==> src/rtl/shift_pipe.sv <==
// shift_pipe -- pipelined ARM-style barrel shifter (LSL/LSR/ASR/ROR/RRX).
//
// Computes the shifted operand and the shifter carry-out under full ARM
// semantics, including shift amounts of DATA_W and above. It sits between
// operand fetch and the ALU, with valid/ready on both sides, a sideband tag
// that travels with each operation, and a synchronous flush.
//
// Optional feature: define SHIFT_IMM_DECODE_EN to add the in_imm port. With
// in_imm = 1 the amount is taken from amt[4:0] only, and amt[4:0] == 0 selects
// the immediate special encodings (LSL #0, LSR #W, ASR #W, RRX).
//
// Ports:
//   clk, rst_n     rising-edge clock, asynchronous active-low reset
//   flush          synchronous kill of every in-flight operation
//   in_valid/ready input handshake; in_ready is combinational from out_ready
//   in_type        00 LSL, 01 LSR, 10 ASR, 11 ROR
//   in_rrx         1 = RRX, overrides in_type and in_amt
//   in_amt         unsigned shift amount
//   in_op          operand
//   in_carry       current C flag
//   in_tag         sideband tag
//   in_imm         (SHIFT_IMM_DECODE_EN only) immediate-encoded amount
//   out_valid/ready output handshake
//   out_result     shifted value
//   out_carry      shifter carry-out
//   out_tag        tag of the result
//
// Handshake: a transfer happens on a rising edge where valid && ready. A stage
// is ready when it is empty or the stage after it is ready; the last stage
// uses out_ready. Outputs hold while out_valid && !out_ready. Flush clears all
// stage valid bits at the next edge and wins over any transfer in that cycle.
module shift_pipe #(
    parameter int DATA_W = 32,
    parameter int AMT_W  = 8,
    parameter int TAG_W  = 4,
    parameter int PIPE   = 2
) (
    input  logic              clk,
    input  logic              rst_n,
    input  logic              flush,
    input  logic              in_valid,
    output logic              in_ready,
    input  logic [1:0]        in_type,
    input  logic              in_rrx,
    input  logic [AMT_W-1:0]  in_amt,
    input  logic [DATA_W-1:0] in_op,
    input  logic              in_carry,
    input  logic [TAG_W-1:0]  in_tag,
`ifdef SHIFT_IMM_DECODE_EN
    input  logic              in_imm,
`endif
    output logic              out_valid,
    input  logic              out_ready,
    output logic [DATA_W-1:0] out_result,
    output logic              out_carry,
    output logic [TAG_W-1:0]  out_tag
);

    localparam int LW = $clog2(DATA_W);
    localparam int FW = LW / 2;          // fine-shift amount bits
    localparam logic [1:0] T_LSL = 2'b00;
    localparam logic [1:0] T_LSR = 2'b01;
    localparam logic [1:0] T_ASR = 2'b10;
    localparam logic [1:0] T_ROR = 2'b11;
    localparam logic [AMT_W-1:0] AMT_FULL = AMT_W'(DATA_W);

    // State carried from the coarse stage to the fine stage.
    // coarse is one bit wider than the operand: for LSL the extra top bit
    // catches the last bit shifted out, for LSR/ASR the extra bottom bit does,
    // so the carry falls out of the same shifter as the result.
    typedef struct packed {
        logic [1:0]        typ;
        logic              rrx;
        logic              cin;
        logic [DATA_W-1:0] op;
        logic [DATA_W:0]   coarse;
        logic [FW-1:0]     fine;
        logic              zero;   // amt == 0
        logic              lt;     // amt <  DATA_W
        logic              eq;     // amt == DATA_W
        logic              mod0;   // amt mod DATA_W == 0
        logic [TAG_W-1:0]  tag;
    } mid_t;

    function automatic logic [DATA_W-1:0] ror_w(input logic [DATA_W-1:0] x,
                                                input logic [LW-1:0] s);
        return DATA_W'({x, x} >> s);
    endfunction

    // Classify the amount and apply the coarse shift by amt[LW-1:FW].
    function automatic mid_t stage_a(input logic [1:0]        typ,
                                     input logic              rrx,
                                     input logic [AMT_W-1:0]  amt,
                                     input logic [DATA_W-1:0] op,
                                     input logic              cin,
                                     input logic [TAG_W-1:0]  tag);
        mid_t m;
        logic [LW-1:0] csh;
        logic signed [DATA_W:0] sx;
        csh    = {amt[LW-1:FW], {FW{1'b0}}};
        sx     = {op, 1'b0};
        m.typ  = typ;
        m.rrx  = rrx;
        m.cin  = cin;
        m.op   = op;
        m.fine = amt[FW-1:0];
        m.zero = (amt == '0);
        m.lt   = (amt < AMT_FULL);
        m.eq   = (amt == AMT_FULL);
        m.mod0 = (amt[LW-1:0] == '0);
        m.tag  = tag;
        case (typ)
            T_LSL:   m.coarse = {1'b0, op} << csh;
            T_LSR:   m.coarse = {op, 1'b0} >> csh;
            T_ASR:   m.coarse = sx >>> csh;
            default: m.coarse = {1'b0, ror_w(op, csh)};
        endcase
        return m;
    endfunction

    // Fine shift and final result/carry selection; returns {carry, result}.
    function automatic logic [DATA_W:0] stage_b(input mid_t m);
        logic [DATA_W:0]        ext;
        logic signed [DATA_W:0] sext;
        logic [DATA_W-1:0]      rot;
        logic [DATA_W-1:0]      res;
        logic                   c;
        res  = m.op;
        c    = m.cin;
        ext  = m.coarse << m.fine;
        sext = $signed(m.coarse) >>> m.fine;
        rot  = ror_w(m.coarse[DATA_W-1:0], LW'(m.fine));
        if (m.rrx) begin
            res = {m.cin, m.op[DATA_W-1:1]};
            c   = m.op[0];
        end else if (!m.zero) begin
            case (m.typ)
                T_LSL: begin
                    if (m.lt) begin
                        res = ext[DATA_W-1:0];
                        c   = ext[DATA_W];
                    end else begin
                        res = '0;
                        c   = m.eq & m.op[0];
                    end
                end
                T_LSR: begin
                    ext = m.coarse >> m.fine;
                    if (m.lt) begin
                        res = ext[DATA_W:1];
                        c   = ext[0];
                    end else begin
                        res = '0;
                        c   = m.eq & m.op[DATA_W-1];
                    end
                end
                T_ASR: begin
                    if (m.lt) begin
                        res = sext[DATA_W:1];
                        c   = sext[0];
                    end else begin
                        res = {DATA_W{m.op[DATA_W-1]}};
                        c   = m.op[DATA_W-1];
                    end
                end
                default: begin
                    if (m.mod0) begin
                        res = m.op;
                        c   = m.op[DATA_W-1];
                    end else begin
                        res = rot;
                        c   = rot[DATA_W-1];
                    end
                end
            endcase
        end
        return {c, res};
    endfunction

    // Front end: optional immediate decode, then coarse stage logic.
    logic [AMT_W-1:0] amt_eff;
    logic             rrx_eff;
    mid_t             front;

    always_comb begin
        amt_eff = in_amt;
        rrx_eff = in_rrx;
`ifdef SHIFT_IMM_DECODE_EN
        if (in_imm && !in_rrx) begin
            amt_eff = AMT_W'(in_amt[4:0]);
            if (in_amt[4:0] == 5'd0) begin
                case (in_type)
                    T_LSR, T_ASR: amt_eff = AMT_FULL;
                    T_ROR:        rrx_eff = 1'b1;
                    default:      amt_eff = '0;
                endcase
            end
        end
`endif
        front = stage_a(in_type, rrx_eff, amt_eff, in_op, in_carry, in_tag);
    end

    // Output register stage (shared by both pipeline depths).
    logic              out_valid_q,  out_valid_d;
    logic [DATA_W-1:0] out_result_q, out_result_d;
    logic              out_carry_q,  out_carry_d;
    logic [TAG_W-1:0]  out_tag_q,    out_tag_d;
    logic              ready_out;

    assign ready_out  = !out_valid_q || out_ready;
    assign out_valid  = out_valid_q;
    assign out_result = out_result_q;
    assign out_carry  = out_carry_q;
    assign out_tag    = out_tag_q;

    always_ff @(posedge clk or negedge rst_n) begin
        if (!rst_n) begin
            out_valid_q  <= 1'b0;
            out_result_q <= '0;
            out_carry_q  <= 1'b0;
            out_tag_q    <= '0;
        end else begin
            out_valid_q  <= out_valid_d;
            out_result_q <= out_result_d;
            out_carry_q  <= out_carry_d;
            out_tag_q    <= out_tag_d;
        end
    end

    if (PIPE == 1) begin : g_pipe1
        logic [DATA_W:0] res1;

        assign in_ready = ready_out;

        always_comb begin
            out_valid_d  = out_valid_q;
            out_result_d = out_result_q;
            out_carry_d  = out_carry_q;
            out_tag_d    = out_tag_q;
            res1         = stage_b(front);
            if (ready_out) begin
                out_valid_d = in_valid;
                if (in_valid && !flush) begin
                    out_result_d = res1[DATA_W-1:0];
                    out_carry_d  = res1[DATA_W];
                    out_tag_d    = front.tag;
                end
            end
            if (flush) begin
                out_valid_d = 1'b0;
            end
        end
    end else begin : g_pipe2
        logic            s1_valid_q, s1_valid_d;
        mid_t            s1_q, s1_d;
        logic            ready_s1;
        logic [DATA_W:0] res2;

        assign ready_s1 = !s1_valid_q || ready_out;
        assign in_ready = ready_s1;

        always_ff @(posedge clk or negedge rst_n) begin
            if (!rst_n) begin
                s1_valid_q <= 1'b0;
                s1_q       <= '0;
            end else begin
                s1_valid_q <= s1_valid_d;
                s1_q       <= s1_d;
            end
        end

        always_comb begin
            s1_valid_d   = s1_valid_q;
            s1_d         = s1_q;
            out_valid_d  = out_valid_q;
            out_result_d = out_result_q;
            out_carry_d  = out_carry_q;
            out_tag_d    = out_tag_q;
            res2         = stage_b(s1_q);
            if (ready_out) begin
                out_valid_d = s1_valid_q;
                if (s1_valid_q && !flush) begin
                    out_result_d = res2[DATA_W-1:0];
                    out_carry_d  = res2[DATA_W];
                    out_tag_d    = s1_q.tag;
                end
            end
            if (ready_s1) begin
                s1_valid_d = in_valid;
                if (in_valid && !flush) begin
                    s1_d = front;
                end
            end
            if (flush) begin
                s1_valid_d  = 1'b0;
                out_valid_d = 1'b0;
            end
        end
    end

endmodule
==> config.mk <==
export PLATFORM = ihp-sg13g2
export DESIGN_NAME = shift_pipe
export DESIGN_NICKNAME = d
export VERILOG_FILES = /design/src/rtl/shift_pipe.sv
export SDC_FILE = /design/constraint.sdc
export NUM_CORES = 1
export LEC_CHECK = 0
export ABC_AREA = 1
export BUFFER_PORTS_ARGS = -buffer_cell sg13g2_buf_4
export CORE_AREA = 25 25 241 244
export DETAILED_ROUTE_END_ITERATION = 10
export DIE_AREA = 0 0 266 269
export GPL_ROUTABILITY_DRIVEN = 0
export SYNTH_ARGS = -nofsm -noshare
export SYNTH_HDL_FRONTEND = slang
export SYNTH_SLANG_ARGS = --single-unit
==> constraint.sdc <==
create_clock -name clk -period 2.05 [get_ports clk]
set_input_delay 0.3075 -clock clk [delete_from_list [all_inputs] [get_ports clk]]
set_output_delay 0.3075 -clock clk [all_outputs]
set_load 0.01 [all_outputs]
==> run_results.csv, run 1 <==
group,metric,value,unit
die,rows,57,
finish,diodes,0,
power_and_ir_drop,switching_share,0.2695,
cts,cts_made_buffers,49,
global_route,grt_max_degree,17,
sta,timing.hold.ws,77.52,ps
route,remaining_drc_errors,0,
power_and_ir_drop,switching_power,2487,uW
finish,finish.instance_area,0.02177,mm2
setup_path,arrival,1870,ps
global_route,grt_usage,0.09834,
power_and_ir_drop,clkPwrFrac,0.355,
placement,port_buffers,91,
power_and_ir_drop,p_int,6741,uW
cts,clock-root-buffer,"buf_8",
cts,postCtsSetupBuffers,0,
setup_path,reg2reg_depth,13,
finish,final_nets,1951,
power_and_ir_drop,pwr-share-seq,0.420,
cts,clock_latency,370,ps
sta,final_max_slew_viol_count,0,
finish,final_common_cell,"nand2_1",
power_and_ir_drop,vdd_drop_max,19.70,mV
setup_path,timing.rr.end,"out_result[4]",
route,first_iter_violations,987,
cts,cts_resized,0,
finish,utilization,0.4689,
die,die_y,269,um
placement,postPlaceCellArea,0.02022,mm2
yosys,yosys_warnings,1,
run_status,violations,"max-fanout violations",
sta,min_period_over_period,0.7903,
sta,setup_viol,0,
cts,htreeDepth,5,
route,post_drt_via_cell_ratio,6.339,
cts,cts_tree,"done",
setup_path,worstSetupPathType,"flop to flop",
cts,cts_hold_buf,0,
setup_path,start_kind,"flop",
yosys,ys_seq_area_frac,0.3079,
yosys,synth.avg_cell_area,11.18,um2
setup_path,cp_max_fo,7,
worst_hold_path,min_path_cells,2,
worst_hold_path,hold_class,"primary input to flop",
cts,clkTransAtPathRegs,20,ps
route,num_vias,12083,
setup_path,cpMostUsedCell,"nand2_1",
yosys,syn_inst,1680,
global_route,antenna_found_initial,0,
run,cap_violations,0,
global_route,grt_overflow,0,
setup_path,critPathRequiredTime,2300,ps
power_and_ir_drop,power_density,423.9,mW/mm2
yosys,synth_fp_nets,1733,
yosys,synth_cell_type_count,32,
die,start_util,0.4044,
die,dieArea,0.07155,mm2
sta,hold_viol,0,
sta,rsz0062_at_grt,"false",
placement,dp_hpwl,44940,um
setup_path,cpPeakStageDelay,240,ps
sta,setup_tns,0,ps
power_and_ir_drop,p_leak,1.632,uW
die,taps,0,
sta,tightest_slew,358.6,ps
finish,syn2layout_area_growth,15.96,%
worst_hold_path,holdCritStartpoint,"flush",
setup_path,worst_path_max_delay_cell,"dfrbpq_1",
cts,cts.sink_count,118,
finish,drive_gt1_frac,0.09444,
setup_path,worstPathCellList,"nor2_2 -> nand2_2 -> inv_4 -> buf_1 -> buf_1 -> nand2_1 -> a21oi_1 -> nor2_1 -> nand2_1 -> nand2_1 -> nand2_1 -> nand2b_1 -> nand2_1",
route,drt_first_pass_iters,5,
setup_path,timing.rr.start,"g_pipe2.s1_q[78]",
power_and_ir_drop,combPwrFrac,0.225,
route,wl_per_cell,28.35,um
route,wirelength,54040,um
setup_path,cp-startpoint,"g_pipe2.s1_q[78]",
sta,slew_headroom,0.8570,
global_route,grt_pass1_wl,80400,um
yosys,syn_area,0.01878,mm2
run_status,outcome,"finished with violations",
sta,worst_clock_skew,9.927,ps
sta,period_needed,1620,ps
yosys,ys_seq_elements,118,
setup_path,cp-end-kind,"flop",
global_route,grt_pass1_vias,11580,
worst_hold_path,min_to,"out_valid",
setup_path,reg2reg_slack,430,ps
die,fp.dieW,266,um
sta,fanout_violations,1,
finish,layout_common_cells,"nand2_1 (581), a21oi_1 (175), buf_1 (174)",
die,core,0.04644,mm2
die,io_pins,92,
route,ant_nets,0,
sta,fmax,617.2,MHz
cts,cts_buffer_depth,3,
## cells in the mapped netlist, drive strengths merged
library cell  number  area [um2]
nand4              3       32.66
nor3              23       215.9
and3               1       12.70
and2              17       154.2
nand2b            42       386.5
nor4               5       54.43
a21oi            175        1588
inv              134       800.2
xor2               1       14.52
nand3             88       798.3
nand3b             2       25.40
mux2              21       381.0
a21o               3       38.10
a22oi             13       141.0
nor2b             24       221.4
buf              110        1259
dfrbpq           118        5781
o21ai            148        1343
nand2            584        4249
nor2             164        1223
a221oi             4       58.06
## routing by layer
layer | share of wire | up-vias | routed length, um | GRT usage
Metal1 | - | 5911 | - | -
Metal2 | 0.46 | 5636 | 24870 | 0.2253
Metal3 | 0.48 | 524 | 25780 | 0.1686
Metal4 | 0.059 | 12 | 3198 | 0.004067
Metal5 | 0.0033 | - | 181 | 0.0005843
## cell type report
| cell class | instances | area, um2 |
|---|---|---|
| clock buffers | 49 | 1504 |
| clock inverters | 10 | 54.43 |
| fillers | 2993 | 24660 |
| inverters | 134 | 800.2 |
| multi-input cells | 1318 | 10940 |
| flip-flops and latches | 118 | 5781 |
| repair buffers | 277 | 2698 |
## worst max path at each step
stage	endpoint	slack, ps	cells past startpoint
2_1_floorplan	g_pipe2.s1_q[23]	880	11
3_3_place_gp	g_pipe2.s1_q[33]	430	12
3_5_place_dp	g_pipe2.s1_q[33]	420	12
4_1_cts	out_result[13]	470	14
5_1_grt	out_result[4]	260	13
6_report	out_result[4]	430	13
## registers in the layout (all words and copies together) (netlist names)
name and cells:
g_pipe2.s1_valid_q 1, out_tag 4, out_valid 1, out_result 32
g_pipe2.s1_q 79, out_carry 1
## cells by family (layout without fill, tap and decap cells)
group | Yosys count | in the layout | synth area share
simple gates | 953 | 953 | 0.3927
compound gates | 343 | 343 | 0.1687
buf+inv | 244 | 470 | 0.1097
flops | 118 | 118 | 0.3079
mux | 21 | 21 | 0.02029
xor+xnor | 1 | 1 | 0.0007730
## critical path: cells and delay by family, from the launching register on
family,cells,cell delay [ps]
AOI/OAI and AO/OA,1,80
buffers and inverters,3,410
DFF,1,240
and+or+nand+nor,9,760
## power groups by stage
| stage | clock (uW) | combinational [uW] | sequential, uW |
|---|---|---|---|
| CTS | 3280 | 2060 | 3880 |
| global route | 3400 | 2300 | 3920 |
| detailed placement | 0 | 2050 | 3900 |
| floorplan | 0 | 1300 | 3800 |
| global placement | 0 | 2040 | 3890 |
| finish | 3270 | 2080 | 3880 |
## per-stage QoR
stage,total power [uW],instances,setup slack [ps]
after CTS,9216,1906,473.2
after floorplan,5100,1680,882.3
after global routing,9623,1906,257.5
after detailed placement,5943,1847,420.5
final,9230,1906,429.9
after global placement,5929,1847,425.3
No activity file was read; power rests on OpenSTA's default activity.
==> run 2: changes to the inputs <==
==> constraint.sdc (replaced) <==
create_clock -name clk -period 1.5 [get_ports clk]
set_input_delay 0.225 -clock clk [delete_from_list [all_inputs] [get_ports clk]]
set_output_delay 0.225 -clock clk [all_outputs]
set_load 0.01 [all_outputs]
==> run 2 against run 1 <==
Against the previous run:
- the flow still finishes with violations (max-fanout violations)
- die area unchanged
- clock skew up 8.1 ps
- first-iteration DRC count down 15%
- flip-flop and latch count unchanged
- sequential share of layout area down 0.88 points
==> run_results.csv, run 2 (same netlist as run 1, synthesis figures left out) <==
group,metric,value,unit
finish,layout_common_cells,"nand2_1 (580), a21oi_1 (175), buf_1 (164)",
cts,clock_latency,380,ps
route,wirelength,54990,um
route,dr_wl_metal3,25440,um
power_and_ir_drop,power_density,565.2,mW/mm2
power_and_ir_drop,p_leak,1.607,uW
die,core,0.04644,mm2
die,start_util,0.4044,
sta,rsz0062_at_grt,"false",
finish,largest_register,"g_pipe2.s1_q",
setup_path,cp-end-kind,"flop",
finish,syn2layout_area_growth,20.03,%
setup_path,worst_path_max_delay_cell,"dlygate4sd3_1",
cts,clkTransAtPathRegs,30,ps
sta,setup_viol,0,
sta,final_max_slew_viol_count,0,
cts,htreeDepth,5,
setup_path,cp_max_fo,8,
cts,cts.sink_count,118,
route,drt-metal2-wl,25760,um
sta,timing.hold.ws,36.00,ps
finish,largest_reg_flops,79,
sta,fanout_violations,1,
sta,period_needed,1415,ps
finish,fillCellCount,2958,
global_route,grt_usage,0.09981,
setup_path,worstPathCellList,"dlygate4sd3_1 -> buf_4 -> nor2_1 -> nand2_1 -> buf_2 -> inv_1 -> buf_1 -> nor2_1 -> a21oi_1",
setup_path,worstSetupPathType,"primary input to flop",
route,post_drt_via_cell_ratio,6.284,
cts,cts_buffer_depth,3,
global_route,grt_overflow,0,
finish,final_common_cell,"nand2_1",
setup_path,cpPeakStageDelay,390,ps
placement,port_buffers,91,
sta,setup_tns,0,ps
setup_path,arrival,1650,ps
route,wl_metal4,3696,um
global_route,grt_pass1_wl,81470,um
finish,drive_gt1_frac,0.1188,
die,dieArea,0.07155,mm2
run,cap_violations,0,
setup_path,cpMostUsedCell,"nor2_1",
route,wl_per_cell,28.16,um
sta,fmax,706.7,MHz
run_status,outcome,"finished with violations",
sta,worst_clock_skew,17.98,ps
cts,clock-root-buffer,"buf_8",
run_status,violations,"max-fanout violations",
cts,cts_made_buffers,49,
route,ant_nets,0,
route,drt_first_pass_iters,4,
die,rows,57,
finish,final_nets,1998,
finish,utilization,0.4854,
worst_hold_path,hold_class,"primary input to flop",
cts,cts_tree,"done",
finish,diodes,0,
power_and_ir_drop,vdd_drop_max,46.86,mV
sta,tightest_slew,269.7,ps
placement,dp_hpwl,45960,um
cts,postCtsSetupBuffers,0,
sta,hold_viol,0,
route,first_iter_violations,839,
sta,slew_headroom,0.8925,
setup_path,start_kind,"primary input",
die,fp.dieW,266,um
route,remaining_drc_errors,0,
global_route,grt_max_degree,17,
die,io_pins,92,
route,num_vias,12273,
sta,min_period_over_period,0.9433,
global_route,antenna_found_initial,0,
setup_path,critPathRequiredTime,1730,ps
die,die_y,269,um
die,taps,0,
global_route,grt_pass1_vias,11643,
## run 2: final cells by class
class	count	area, um2	area share
clock buffer	49	1504	0.06674
timing repair buffer	324	3455	0.1533
clock inverter	10	54.43	0.002415
inverter	134	800.2	0.03550
sequential	118	5784	0.2566
multi-input combinational	1318	10940	0.4854
## run 2: what timing repair did
item | in CTS | in global routing
hold buffers | 1 | 7
resized for setup | 0 | 4
endpoints found under the setup margin | 0 | 8
endpoints found under the hold margin | 2 | 7
## run 2: per-layer routing
layer	part of all wire	vias up	global-route usage
Metal5	0.0018	-	0
Metal4	0.067	10	0.003947
Metal3	0.46	545	0.1663
Metal2	0.47	5711	0.2356
Metal1	-	6007	-
## run 2: critical path, delay by kind of cell
kind | cells | cell delay (ps)
buf+inv | 5 | 1100
compound gates | 1 | 80
simple gates | 3 | 230
## run 2: power by group
part	switching, uW	internal (uW)
sequential	352	4940
clock	1310	3180
combinational	1760	1200
## run 2: path summary, 6_finish.rpt
check / startpoint / endpoint / slack (ps) / cells after the start
max in group asynchronous: rst_n / out_result[30] / 850 / 4
max reg2reg: g_pipe2.s1_q[78] / out_result[15] / 100 / 12
max: flush / g_pipe2.s1_q[37] / 90 / 9
min reg2reg: out_result[22] / out_result[22] / 290 / 2
min: in_carry / g_pipe2.s1_q[75] / 40 / 3
min in group asynchronous: rst_n / g_pipe2.s1_q[73] / 100 / 1
## run 2: per-stage QoR
| stage | total power [uW] | setup slack, ps | instance area, um2 | std cells |
|---|---|---|---|---|
| after global placement | 8192 | 110.6 | 20840 | 1886 |
| after CTS | 12710 | 86.05 | 22410 | 1946 |
| after global routing | 13290 | 9.521 | 22540 | 1953 |
| after floorplan | 6970 | 414.2 | 18780 | 1680 |
| after detailed placement | 8216 | 108.9 | 20840 | 1886 |
| final | 12740 | 85.01 | 22540 | 1953 |
==> run 3: changes to the inputs <==
--- a/config.mk
+++ b/config.mk
@@ -7,9 +7,9 @@
 export LEC_CHECK = 0
 export ABC_AREA = 1
 export BUFFER_PORTS_ARGS = -buffer_cell sg13g2_buf_4
-export CORE_AREA = 25 25 241 244
+export CORE_AREA = 25 25 277 280
 export DETAILED_ROUTE_END_ITERATION = 10
-export DIE_AREA = 0 0 266 269
+export DIE_AREA = 0 0 302 305
 export GPL_ROUTABILITY_DRIVEN = 0
 export SYNTH_ARGS = -nofsm -noshare
 export SYNTH_HDL_FRONTEND = slang
==> run 3 against run 2 <==
Against the previous run:
- critical endpoint is now out_result[28]
- clock skew fell by 8.7 ps
- the flow still finishes with violations (max-fanout violations)
- routed wire length is 0.93% higher
- first-iteration DRC count is 0.95% higher
- largest cell class unchanged
==> run_results.csv, run 3 (same netlist as run 1, synthesis figures left out) <==
group,metric,value,unit
run_status,outcome,"finished with violations",
run_status,violations,"max-fanout violations",
finish,final_cells,1951,
power_and_ir_drop,vdd_drop_max,33.80,mV
cts,cts_made_buffers,49,
setup_path,critPathRequiredTime,1750,ps
setup_path,worstSetupPathType,"flop to flop",
global_route,grt_pass1_vias,12053,
die,io_pins,92,
sta,worst_clock_skew,9.236,ps
die,core,0.06370,mm2
finish,final_common_cell,"nand2_1",
finish,layout_common_cells,"nand2_1 (581), a21oi_1 (175), buf_1 (168)",
placement,port_buffers,91,
route,wirelength,55500,um
finish,largest_register,"g_pipe2.s1_q",
finish,multi_input_area,0.01094,mm2
cts,clock-root-buffer,"buf_8",
die,rows,67,
sta,hold_viol,0,
sta,min_period_over_period,0.9117,
route,wl_per_cell,28.45,um
die,fp.dieW,302,um
global_route,grt_overflow,0,
finish,largest_reg_flops,79,
sta,slew_headroom,0.8884,
power_and_ir_drop,power_density,565.8,mW/mm2
cts,clock_latency,370,ps
cts,cts.sink_count,118,
finish,final_nets,1996,
die,taps,0,
route,first_iter_violations,847,
placement,postPlaceCellArea,0.02087,mm2
sta,rsz0062_at_grt,"false",
setup_path,timing.rr.end,"out_result[28]",
cts,cts_buffer_depth,3,
sta,fanout_violations,1,
worst_hold_path,min_path_cells,3,
cts,cts_tree,"done",
setup_path,reg2reg_slack,130,ps
cts,htreeDepth,5,
finish,finish.instance_area,0.02250,mm2
route,remaining_drc_errors,0,
setup_path,start_kind,"flop",
global_route,grt_max_degree,17,
sta,setup_tns,0,ps
setup_path,cp_max_fo,7,
route,post_drt_via_cell_ratio,6.221,
setup_path,arrival,1620,ps
route,num_vias,12138,
finish,regArea,0.005786,mm2
finish,drive_gt1_frac,0.1194,
finish,diodes,0,
worst_hold_path,hold_class,"primary input to flop",
global_route,grt_usage,0.07885,
finish,syn2layout_area_growth,19.85,%
placement,dp_hpwl,46440,um
power_and_ir_drop,p_leak,2.674,uW
sta,setup_viol,0,
sta,tightest_slew,279.7,ps
setup_path,reg2reg_depth,11,
die,die_y,305,um
route,drt_first_pass_iters,5,
sta,period_needed,1368,ps
global_route,grt_pass1_wl,84060,um
worst_hold_path,min_to,"g_pipe2.s1_q[0]",
setup_path,cp-end-kind,"flop",
run,cap_violations,0,
worst_hold_path,holdCritStartpoint,"in_tag[0]",
route,ant_nets,0,
die,dieArea,0.09211,mm2
cts,clkTransAtPathRegs,30,ps
sta,fmax,731.2,MHz
global_route,antenna_found_initial,0,
setup_path,timing.rr.start,"g_pipe2.s1_q[9]",
placement,placed_cells,1887,
finish,fillCellCount,4341,
die,start_util,0.2948,
sta,final_max_slew_viol_count,0,
-- run 3: worst max-delay path by stage --
stage,start,depth (start not counted),to,slack [ps]
after detailed placement,g_pipe2.s1_q[78],12,out_result[3],-50
after global placement,in_amt[3],9,g_pipe2.s1_q[20],90
after floorplan,g_pipe2.s1_q[8],13,out_result[15],410
after CTS,g_pipe2.s1_q[78],12,out_result[3],50
after global routing,g_pipe2.s1_q[9],11,out_result[27],5
final,g_pipe2.s1_q[9],11,out_result[28],130
-- run 3: routing by layer --
layer   GRT usage  wire length [um]  share of wire  up-vias
Metal1          -                 -              -     6013
Metal3     0.1406             27070           0.49      538
Metal2     0.1725             24670           0.44     5570
Metal5  0.0008651               242         0.0044        -
Metal4   0.004105              3515          0.063       17
-- run 3: through the flow --
step / utilization / power [uW] / worst slack (ps) / hold slack (ps)
floorplan: - / 6970 / 414.2 / 267.9
global placement: 0.3275 / 8179 / 94.88 / 282.5
detailed placement: 0.3276 / 8205 / -47.40 / 286.8
CTS: 0.3526 / 12720 / 49.46 / 6.164
global route: 0.3533 / 13330 / 4.989 / 5.438
finish: 0.3533 / 12730 / 132.4 / 36.42
-- run 3: power by group --
group / switching (uW) / internal, uW / total (uW)
registers: 362 / 4940 / 5300
clock network: 1310 / 3180 / 4490
logic: 1730 / 1200 / 2940
-- run 3: repair_timing --
item | 4_1_cts | 5_1_grt
setup endpoints to repair | 7 | 28
hold buffers | 1 | 0
endpoints found under the hold margin | 2 | 0
setup buffers | 1 | 3
resized for setup | 0 | 4
pin swaps | 0 | 1
-- run 3: layout make-up --
class | instances | area share
clock buffers | 49 | 0.06684
clock inverters | 10 | 0.002419
inverters | 134 | 0.03556
multi-input cells | 1318 | 0.4860
flip-flops and latches | 118 | 0.2571
repair buffers | 322 | 0.1521
-- run 3: critical path, cell delays in order (launching register included) --
cell      delay [ps]
dfrbpq_1         290
buf_1            180
buf_1            180
nand3_1          110
nand2_1           70
nor2_1            40
nor2_1            60
nand2_1           90
nand2_1           60
nand2_1           60
nand2b_1          40
nand2_1           40
